### src/rtl/brch_pkg.sv
// Shared encodings for the branch resolution / prediction unit:
// condition codes, ex_brch_instr bit positions and 2-bit counter states.
package brch_pkg;

    localparam logic [1:0] COND_EQZ = 2'b00;
    localparam logic [1:0] COND_NEZ = 2'b01;
    localparam logic [1:0] COND_LTZ = 2'b10;
    localparam logic [1:0] COND_GEZ = 2'b11;

    localparam int BRCH_JMP = 3;
    localparam int BRCH_CND = 2;

    localparam logic [1:0] SNT = 2'b00;
    localparam logic [1:0] WNT = 2'b01;
    localparam logic [1:0] WT  = 2'b10;
    localparam logic [1:0] ST  = 2'b11;

    // One training step of a 2-bit counter, saturating at SNT and ST.
    function automatic logic [1:0] sat_step(input logic [1:0] cur, input logic up);
        logic [1:0] nxt;
        nxt = cur;
        if (up && cur != ST)
            nxt = cur + 2'b01;
        else if (!up && cur != SNT)
            nxt = cur - 2'b01;
        return nxt;
    endfunction

endpackage

### src/rtl/sat_cnt2.sv
// One 2-bit saturating direction counter; resets to weak-not-taken.
module sat_cnt2
    import brch_pkg::*;
(
    input  logic       clk,
    input  logic       rst,
    input  logic       en,
    input  logic       up,
    output logic [1:0] q
);

    always_ff @(posedge clk) begin
        if (rst)
            q <= WNT;
        else if (en)
            q <= sat_step(q, up);
    end

endmodule

### src/rtl/brch_predict_unit.sv
// Execute-stage branch resolution with a PC-indexed table of 2-bit counters
// feeding fetch predictions, plus a registered flush/redirect on mispredict.
module brch_predict_unit
    import brch_pkg::*;
#(
    parameter int DATA_W      = 16,
    parameter int PC_W        = 16,
    parameter int BHT_ENTRIES = 16,
    parameter int CNT_W       = 16
) (
    input  logic              clk,
    input  logic              rst,
    input  logic [PC_W-1:0]   if_pc,
    output logic              if_pred_taken,
    input  logic              ex_valid,
    input  logic              ex_stall,
    input  logic [PC_W-1:0]   ex_pc,
    input  logic [3:0]        ex_brch_instr,
    input  logic [DATA_W-1:0] ex_rs_val,
    input  logic              ex_pred_taken,
    input  logic [PC_W-1:0]   ex_target,
    input  logic [PC_W-1:0]   ex_pc_plus2,
    output logic              BrchCnd,
    output logic              flush,
    output logic [PC_W-1:0]   redirect_pc,
    output logic [CNT_W-1:0]  brch_cnt,
    output logic [CNT_W-1:0]  mispred_cnt
);

    localparam int IDX_W = $clog2(BHT_ENTRIES);

    logic [1:0]       bht [BHT_ENTRIES];
    logic [IDX_W-1:0] if_idx;
    logic [IDX_W-1:0] ex_idx;
    logic             is_jmp;
    logic             is_cnd;
    logic             cond;
    logic             resolve;
    logic             mispredict;
    logic             bht_upd;

    // Bit 0 of the PC is always zero for halfword-aligned instructions.
    assign if_idx        = if_pc[IDX_W:1];
    assign ex_idx        = ex_pc[IDX_W:1];
    assign if_pred_taken = bht[if_idx][1];

    assign is_jmp = ex_brch_instr[BRCH_JMP];
    assign is_cnd = ex_brch_instr[BRCH_CND];

    always_comb begin
        cond = 1'b0;
        case (ex_brch_instr[1:0])
            COND_EQZ: cond = (ex_rs_val == '0);
            COND_NEZ: cond = (ex_rs_val != '0);
            COND_LTZ: cond = ex_rs_val[DATA_W-1];
            COND_GEZ: cond = ~ex_rs_val[DATA_W-1];
            default:  cond = 1'b0;
        endcase
    end

    assign BrchCnd = is_jmp ? 1'b1 : (is_cnd ? cond : 1'b0);

    // ex_valid qualifies every ex_* input; ex_stall freezes them. An
    // instruction resolves in exactly the one cycle where ex_valid & ~ex_stall.
    assign resolve    = ex_valid & ~ex_stall & (is_jmp | is_cnd);
    assign mispredict = resolve & (BrchCnd != ex_pred_taken);
    assign bht_upd    = resolve & is_cnd & ~is_jmp;

    for (genvar i = 0; i < BHT_ENTRIES; i++) begin : g_bht
        sat_cnt2 u_cnt (
            .clk (clk),
            .rst (rst),
            .en  (bht_upd && (ex_idx == IDX_W'(i))),
            .up  (BrchCnd),
            .q   (bht[i])
        );
    end

    always_ff @(posedge clk) begin
        if (rst) begin
            flush       <= 1'b0;
            redirect_pc <= '0;
            brch_cnt    <= '0;
            mispred_cnt <= '0;
        end else begin
            flush <= mispredict;
            if (mispredict)
                redirect_pc <= BrchCnd ? ex_target : ex_pc_plus2;
            if (resolve && brch_cnt != '1)
                brch_cnt <= brch_cnt + CNT_W'(1);
            if (mispredict && mispred_cnt != '1)
                mispred_cnt <= mispred_cnt + CNT_W'(1);
        end
    end

endmodule

### config.mk
export PLATFORM = ihp-sg13g2
export DESIGN_NAME = brch_predict_unit
export DESIGN_NICKNAME = d
export VERILOG_FILES = /design/src/rtl/brch_pkg.sv /design/src/rtl/sat_cnt2.sv /design/src/rtl/brch_predict_unit.sv
export SDC_FILE = /design/constraint.sdc
export NUM_CORES = 1
export LEC_CHECK = 0
export ABC_AREA = 1
export BUFFER_PORTS_ARGS = -buffer_cell sg13g2_buf_2
export CORE_MARGIN = 25
export CORE_UTILIZATION = 54
export DETAILED_ROUTE_END_ITERATION = 10
export GPL_TIMING_DRIVEN = 0
export PLACE_DENSITY = 0.93
export SKIP_CTS_REPAIR_TIMING = 1
export SLEW_MARGIN = 20
export SYNTH_ARGS = -nofsm -noshare
export SYNTH_HDL_FRONTEND = slang
export SYNTH_SLANG_ARGS = --single-unit
export TNS_END_PERCENT = 10
### constraint.sdc
create_clock -name clk -period 2 [get_ports clk]
set_clock_uncertainty 0.1 [all_clocks]
set_input_delay 0.4 -clock clk [delete_from_list [all_inputs] [get_ports clk]]
set_output_delay 0.4 -clock clk [all_outputs]
set_load 0.1 [all_outputs]
==> impl_metrics.json, run 1 <==
{
  "critPathCaptureType": "output pin",
  "port-buffer-count": 113,
  "hold_class": "primary input to flip-flop",
  "synth_compound_area_share_pct": 18.2,
  "fp.dieH_microns": 177,
  "yosys.area_share.simple_pct": 27.0,
  "areaGrowthSynthToFinish_pct": 31.6,
  "switchingPower_mw": 0.721,
  "syn_inst": 646,
  "drt_iter0_drc": 387,
  "period_share_pct": 103,
  "criticalPathCategory": "primary input to output pin",
  "powerDensity_nw_per_um2": 319,
  "critPathLaunchType": "primary input",
  "core_sq_um": 15700,
  "finalWeightedCongestion": 0.506,
  "synth.area.top_cells": "dfrbpq_1, a21oi_1, nor2_1",
  "combinationalPowerShare_pct": 10.8,
  "grt_pass1_wl_mm": 30.8,
  "pin_count": 140,
  "power_mw": 3.67,
  "grt_pass1_vias": 4722,
  "dr.pass1.iters": 4,
  "rrSetupSlack_ps": 110,
  "n_tap_cell": 0,
  "holdCritStartpoint": "rst",
  "syn_area_per_cell_sq_um": 13.5,
  "hold_viol": 0,
  "crit_top_cell": "buf_16",
  "worst_r2r_startpoint": "mispred_cnt[0]",
  "h-tree-depth": 4,
  "vdd_drop_max_mv": 5.88,
  "synthXorXnorAreaFrac_pct": 1.16,
  "cts_tree": "built",
  "yosysUniqueCellTypes": 27,
  "cts_buffers": 17,
  "cts.clk_slew.worst_paths_ps": 30,
  "metal3_length_mm": 7.77,
  "ant_nets": 0,
  "yosys.area.top_type": "dfrbpq_1",
  "fin_nets": 992,
  "finalMaxSlewViolations": 0,
  "fmax_mhz": 486,
  "fin_area_sq_um": 11500,
  "clock-sinks": 81,
  "fin_crit_ps": 2060,
  "worst_pin_slew_ps": 253,
  "tns_ps": -55.8,
  "antenna_found_initial": 0,
  "clk_latency_ps": 330,
  "grt_max_degree": 17,
  "regArea_sq_um": 3980,
  "n_antenna_cell": 0,
  "wl_metal2_mm": 11.8,
  "worst_slack_ps": -55.8,
  "fp.dieArea_sq_um": 31400,
  "synth-seq-cells": 81,
  "hold_path_end": "g_bht[9].u_cnt.q[0]",
  "worstPathMaxFanout": 8,
  "seq_power_share_pct": 59.6,
  "worstRegToRegCells": 14,
  "crit_required_ps": 1500,
  "multi_input_area_sq_um": 4090,
  "yosysWarnings": 1,
  "relSlewSlack_pct": 89.9,
  "cp_slowest_cell": "nand3_1",
  "p_clk_share_pct": 29.6,
  "clockRootBuffer": "buf_4",
  "outcome": "finished with violations",
  "drive_above_1_share_pct": 21.8,
  "die_w_microns": 177,
  "n_fill_cell": 738,
  "synth_comb_area_leader": "simple AND/OR/NAND/NOR gates",
  "wl_per_cell_microns": 22.8,
  "netlist_area_sq_um": 8730,
  "layout_commonest_cell": "buf_2",
  "dpl.hpwl_mm": 15.9,
  "slowest_delay_ps": 130,
  "start_util_pct": 55.4,
  "placed_area_sq_um": 10600,
  "wl_mm": 20.9,
  "finalSetupViolCount": 1,
  "muxShareOfSynthArea_pct": 0,
  "reg2reg_to": "mispred_cnt[12]",
  "hold_path_depth": 3,
  "leakagePower_nw": 338,
  "clockBufferDepth": 2,
  "ys_seq_area_share_pct": 45.5,
  "routed_via_density": 5.49,
  "drc": 0,
  "row_count": 33,
  "worstPathArrival_ps": 1560,
  "cap_violations": 0,
  "final_cell_mix": "buf_2, a21oi_1, nor2_1, nand2_1, inv_1",
  "vias": 5026,
  "grt_overflow": 0,
  "p_int_mw": 2.94,
  "crit_chain": "buf_2 > nor2_2 > nand3_1 > nor2_2 > nand2_2 > nand2_2 > nand2_2 > nand3_1 > nand2_2 > buf_8 > buf_16 > buf_16 > buf_16 > buf_16 > buf_16",
  "metal4_length_mm": 1.30,
  "violations": "max-fanout violations, negative setup slack",
  "swShare_pct": 19.7,
  "drv_fanout": 1,
  "netlist.area_leader.share_pct": 45.5,
  "track_usage_pct": 8.49
}
cells in the mapped netlist, drive strengths merged:
master	count
and3	1
nand2b	10
buf	29
nand2	111
nor4	1
nand4	4
nor3	8
xnor2	6
xor2	1
o21ai	53
nand3	24
a22oi	16
tiehi	1
a21oi	100
inv	72
nor2b	22
and2	3
nand3b	1
dfrbpq	81
nor2	102
metrics by stage:
step                      hold WS, ps  cells  setup slack, ps  utilization [%]
after floorplan                   215    726            -4.77                -
after global placement            191    839             -293             66.1
after detailed placement          196    864             -711             67.3
after CTS                         159    896             -717             70.3
after global routing              155    916             -131             73.0
final                             176    916            -55.8             73.0
power groups by stage:
stage          sequential, mW  combinational [mW]  clock (mW)
4_1_cts                  2.18               0.346        1.10
6_report                 2.19               0.395        1.08
5_1_grt                  2.19               0.427        1.17
3_3_place_gp             2.21               0.327           0
3_5_place_dp             2.21               0.345           0
2_1_floorplan            2.28               0.156           0
logic make-up (layout without fill, tap and decap cells):
logic type | count (synthesis) | after routing
buf+inv | 101 | 291
other cells | 1 | 81
simple gates | 287 | 287
xor+xnor | 7 | 7
flops | 81 | 81
compound gates | 169 | 169
critical path, delay by kind of cell:
family | cells | cell delay, ps
AND/OR/NAND/NOR | 8 | 600
buffers and inverters | 7 | 530
worst max path at each step:
| stage | depth (start not counted) | from | slack, ps | to |
|---|---|---|---|---|
| after floorplan | 6 | if_pc[3] | -5 | if_pred_taken |
| after global routing | 15 | ex_brch_instr[1] | -130 | BrchCnd |
| final | 15 | ex_rs_val[13] | -60 | BrchCnd |
| after CTS | 14 | ex_rs_val[8] | -720 | BrchCnd |
| after detailed placement | 14 | ex_rs_val[8] | -710 | BrchCnd |
| after global placement | 11 | ex_rs_val[8] | -290 | BrchCnd |
state kept, by name (all words and copies together) (netlist names):
signal,count
g_bht.u_cnt.q,32
mispred_cnt,16
brch_cnt,16
flush,1
redirect_pc,16
metal layers:
metal,up-vias,part of all wire [%],GRT usage (%)
Metal5,-,0,0
Metal2,2222,57,23.7
Metal3,188,37,11.6
Metal1,2616,-,-
Metal4,0,6.2,0.100
cell type report:
class | count | share of cell area (%)
Multi-Input combinational cell | 463 | 35.6
Inverter | 72 | 3.41
Sequential cell | 81 | 34.6
Buffer | 28 | 3.93
Clock inverter | 15 | 0.711
Timing Repair Buffer | 159 | 13.2
Clock buffer | 17 | 3.41
Tie cell | 81 | 5.12
(Power assumes the default switching activity.)
==> run 2, diff against run 1 <==
--- a/config.mk
+++ b/config.mk
@@ -9,6 +9,7 @@
 export BUFFER_PORTS_ARGS = -buffer_cell sg13g2_buf_2
 export CORE_MARGIN = 25
 export CORE_UTILIZATION = 54
+export CTS_BUF_LIST = sg13g2_buf_16
 export DETAILED_ROUTE_END_ITERATION = 10
 export GPL_TIMING_DRIVEN = 0
 export PLACE_DENSITY = 0.93
==> impl_metrics.json, run 2 (synthesized netlist as in run 1, its figures left out) <==
{
  "period_share_pct": 102,
  "leakagePower_nw": 329,
  "dr.pass1.iters": 5,
  "post-place-ws_ps": -711,
  "crit_required_ps": 1500,
  "fin_crit_ps": 2040,
  "grt_max_degree": 17,
  "clock-sinks": 81,
  "n_antenna_cell": 0,
  "relSlewSlack_pct": 90.7,
  "fin_nets": 995,
  "drv_fanout": 1,
  "powerDensity_nw_per_um2": 368,
  "drc": 0,
  "regMostFlops": "g_bht.u_cnt.q",
  "clockRootBuffer": "buf_16",
  "worstPathArrival_ps": 1540,
  "worst_pin_slew_ps": 233,
  "finalWeightedCongestion": 0.506,
  "largest_reg_flops": 32,
  "placed_cells": 864,
  "routed_via_density": 5.69,
  "grt_pass1_vias": 4777,
  "ant_nets": 0,
  "worstPathMaxFanout": 6,
  "fin_util_pct": 76.1,
  "dpl.hpwl_mm": 15.9,
  "wl_mm": 22.3,
  "violations": "max-fanout violations, negative setup slack",
  "finalMaxSlewViolations": 0,
  "die_w_microns": 177,
  "row_count": 33,
  "n_tap_cell": 0,
  "core_sq_um": 15700,
  "fp.dieArea_sq_um": 31400,
  "worst_r2r_startpoint": "mispred_cnt[0]",
  "antenna_found_initial": 0,
  "layout_commonest_cell": "buf_2",
  "cp-endpoint": "BrchCnd",
  "pin_count": 140,
  "final_cell_mix": "buf_2, a21oi_1, nor2_1, nand2_1, inv_1",
  "reg2reg_to": "mispred_cnt[2]",
  "vias": 5225,
  "fmax_mhz": 489,
  "outcome": "finished with violations",
  "cts_tree": "built",
  "clockBufferDepth": 2,
  "wl_per_cell_microns": 24.3,
  "setup.worst_path.start": "ex_rs_val[14]",
  "worstRegToRegCells": 14,
  "drt_iter0_drc": 446,
  "vdd_drop_max_mv": 10.0,
  "grt_pass1_wl_mm": 31.9,
  "areaGrowthSynthToFinish_pct": 37.3,
  "cap_violations": 0,
  "criticalPathCategory": "primary input to output pin",
  "worst_slack_ps": -43.6,
  "critPathLaunchType": "primary input",
  "port-buffer-count": 113,
  "clk_latency_ps": 210,
  "rsz0062_at_grt": "yes",
  "track_usage_pct": 8.89,
  "fin_cells": 919,
  "hold_class": "flip-flop to flip-flop",
  "finalSetupViolCount": 1,
  "cts_buffers": 17,
  "drive_above_1_share_pct": 22.0,
  "fp.dieH_microns": 177,
  "critPathCaptureType": "output pin",
  "cts.clk_slew.worst_paths_ps": 20,
  "h-tree-depth": 4,
  "rrSetupSlack_ps": 100,
  "grt_overflow": 0,
  "hold_viol": 0,
  "start_util_pct": 55.4
}
-- run 2: cell count changes in the layout (fill, tap and decap cells not counted), sizes merged --
cell  before  now
buf      204  207
-- run 2: how the worst min path moves through the flow --
stage | slack [ps] | end | startpoint | cells after the start
3_5_place_dp | 200 | redirect_pc[2] | redirect_pc[2] | 2
5_1_grt | 230 | redirect_pc[14] | redirect_pc[14] | 2
3_3_place_gp | 190 | redirect_pc[6] | redirect_pc[6] | 2
6_report | 200 | redirect_pc[12] | redirect_pc[12] | 2
4_1_cts | 200 | redirect_pc[2] | redirect_pc[2] | 2
2_1_floorplan | 220 | g_bht[0].u_cnt.q[0] | g_bht[0].u_cnt.q[1] | 2
-- run 2: layout make-up --
| class | instances | area [sq um] |
|---|---|---|
| multi-input cells | 463 | 4090 |
| flip-flops and latches | 81 | 3980 |
| fillers | 664 | 3760 |
| repair buffers | 161 | 1610 |
| clock buffers | 17 | 771 |
| tie cells | 81 | 588 |
| plain buffers | 29 | 475 |
| inverters | 72 | 392 |
| clock inverters | 15 | 81.6 |
-- run 2: critical path, stage by stage --
cell and delay, ps:
buf_2 70, nor2_2 70, nand3_1 100, nor2_2 80
nand2_2 60, nand2_2 40, nand2_2 40, nand3_1 60
nand2_2 90, buf_8 100, buf_16 70, buf_16 70
buf_16 70, buf_16 70, buf_16 70, buf_16 80
-- run 2: metrics by stage --
stage,power [mW],hold slack (ps),TNS [ps],cell area (sq um)
2_1_floorplan,2.44,215,-4.77,9380
3_3_place_gp,2.53,191,-296,10400
3_5_place_dp,2.55,196,-9650,10600
4_1_cts,4.36,203,-3330,11400
5_1_grt,4.54,229,-1370,12000
6_report,4.41,202,-43.6,12000
-- run 2: layer usage --
layer | global-route usage, % | routed length [microns] | share of wire (%)
Metal5 | 0 | 22 | 0.098
Metal4 | 0.0287 | 1990 | 8.9
Metal3 | 11.7 | 8020 | 36
Metal2 | 25.4 | 12300 | 55
-- run 2: report_power, final --
part | internal (mW) | switching, mW
sequential | 2.18 | 0.0105
combinational | 0.153 | 0.261
clock | 1.25 | 0.554
total | 3.58 | 0.825
==> run 3, diff against run 2 <==
==> constraint.sdc (replaced) <==
create_clock -name clk -period 2 [get_ports clk]
set_clock_uncertainty 0.1 [all_clocks]
set_input_delay 0.1 -clock clk [delete_from_list [all_inputs] [get_ports clk]]
set_output_delay 0.1 -clock clk [all_outputs]
set_load 0.1 [all_outputs]
==> impl_metrics.json, run 3 (synthesized netlist as in run 1, its figures left out) <==
{
  "outcome": "finished with violations",
  "cp_slowest_cell": "dfrbpq_1",
  "wl_per_cell_microns": 22.9,
  "pin_count": 140,
  "row_count": 33,
  "clk_latency_ps": 220,
  "grt_pass1_vias": 4769,
  "n_fill_cell": 742,
  "finalSetupViolCount": 0,
  "drt_iter0_drc": 322,
  "regMostFlops": "g_bht.u_cnt.q",
  "slowest_delay_ps": 220,
  "multi_input_area_sq_um": 4050,
  "worst_pin_slew_ps": 265,
  "layout_commonest_cell": "buf_2",
  "hold_viol": 0,
  "p_clk_share_pct": 41.5,
  "powerDensity_nw_per_um2": 378,
  "final_cell_mix": "buf_2, nor2_1, a21oi_1, nand2_1, inv_1",
  "cap_violations": 0,
  "rsz0062_at_grt": "yes",
  "fin_cells": 911,
  "fp.dieArea_sq_um": 31400,
  "wl_mm": 20.8,
  "criticalPathCategory": "flip-flop to flip-flop",
  "relSlewSlack_pct": 89.4,
  "start_util_pct": 55.4,
  "routed_via_density": 5.55,
  "dpl.hpwl_mm": 16.2,
  "clockRootBuffer": "buf_16",
  "fmax_mhz": 524,
  "cp-endpoint": "brch_cnt[9]",
  "rrSetupSlack_ps": 90,
  "worstPathMaxFanout": 8,
  "reg2reg_to": "brch_cnt[9]",
  "cts_buffers": 17,
  "setup.worst_path.start": "brch_cnt[1]",
  "worst_slack_ps": 90.0,
  "regArea_sq_um": 3970,
  "leakagePower_nw": 336,
  "fin_crit_ps": 1910,
  "crit_required_ps": 1990,
  "largest_reg_flops": 32,
  "grt_overflow": 0,
  "grt_pass1_wl_mm": 31.6,
  "p_int_mw": 3.54,
  "core_sq_um": 15700,
  "worstRegToRegCells": 13,
  "die_w_microns": 177,
  "fin_util_pct": 73.2,
  "h-tree-depth": 4,
  "antenna_found_initial": 0,
  "cts_tree": "built",
  "track_usage_pct": 8.92,
  "post-place-ws_ps": -201,
  "drive_above_1_share_pct": 20.5,
  "clockBufferDepth": 2,
  "hold_class": "primary input to flip-flop",
  "areaGrowthSynthToFinish_pct": 32.1,
  "cts.clk_slew.worst_paths_ps": 20,
  "combinationalPowerShare_pct": 8.2,
  "worstPathArrival_ps": 1900,
  "dr.pass1.iters": 5,
  "drc": 0,
  "whs_ps": 19.9,
  "worst_r2r_startpoint": "brch_cnt[1]",
  "critPathLaunchType": "flip-flop",
  "finalWeightedCongestion": 0.596,
  "switchingPower_mw": 0.814,
  "ant_nets": 0,
  "critPathCaptureType": "flip-flop",
  "violations": "max-fanout violations",
  "seq_power_share_pct": 50.3,
  "n_tap_cell": 0,
  "placed_cells": 864,
  "period_share_pct": 95.5,
  "fin_nets": 987,
  "clock-sinks": 81,
  "drv_fanout": 1,
  "crit_chain": "nand2_2 > nor3_2 > nand4_1 > nor3_2 > nand3_1 > nor3_2 > nand3_1 > buf_4 > buf_8 > buf_2 > nand3_1 > nand2_2 > nor2_2",
  "grt_max_degree": 17,
  "vias": 5058,
  "finalMaxSlewViolations": 0,
  "port-buffer-count": 113,
  "fp.dieH_microns": 177,
  "vdd_drop_max_mv": 8.38,
  "swShare_pct": 18.7,
  "n_antenna_cell": 0
}
[run 3: routing by layer]
layer   routed length [microns]  vias to the layer above  track usage, %  share of wire [%]
Metal5                        9                        -               0              0.043
Metal4                     1240                        2           0.316                6.0
Metal3                     8360                      207            12.7                 40
Metal2                    11200                     2243            24.0                 54
Metal1                        -                     2606               -                  -
[run 3: worst max-delay path: cells and delay by family, from the launching register on]
kind	cells	cell delay, ps
DFF	1	220
buffers and inverters	3	320
and+or+nand+nor	10	1160
[run 3: worst min path at each step]
stage	from	to	slack, ps	cells after the start
floorplan	ex_target[0]	redirect_pc[0]	190	4
global placement	redirect_pc[4]	redirect_pc[4]	190	2
detailed placement	redirect_pc[7]	redirect_pc[7]	200	2
CTS	rst	g_bht[9].u_cnt.q[0]	7	3
global route	rst	g_bht[9].u_cnt.q[0]	20	3
finish	rst	g_bht[9].u_cnt.q[0]	20	3
[run 3: layout make-up]
class | count | area share [%]
Clock buffer | 17 | 6.69
Timing Repair Buffer | 153 | 11.8
Buffer | 29 | 2.71
Multi-Input combinational cell | 463 | 35.1
Clock inverter | 15 | 0.708
Inverter | 72 | 3.40
Tie cell | 81 | 5.10
Sequential cell | 81 | 34.5
[run 3: power by group through the flow]
stage	clock [mW]	combinational, mW	sequential, mW
2_1_floorplan	0	0.149	2.28
3_3_place_gp	0	0.320	2.21
3_5_place_dp	0	0.341	2.21
4_1_cts	1.82	0.345	2.19
5_1_grt	1.89	0.386	2.19
6_report	1.81	0.356	2.19
[run 3: through the flow]
step / total power, mW / area, sq um / TNS, ps
2_1_floorplan: 2.43 / 9310 / 0
3_3_place_gp: 2.53 / 10300 / 0
3_5_place_dp: 2.55 / 10500 / -2460
4_1_cts: 4.36 / 11400 / -380
5_1_grt: 4.47 / 11500 / -194
6_report: 4.35 / 11500 / 0
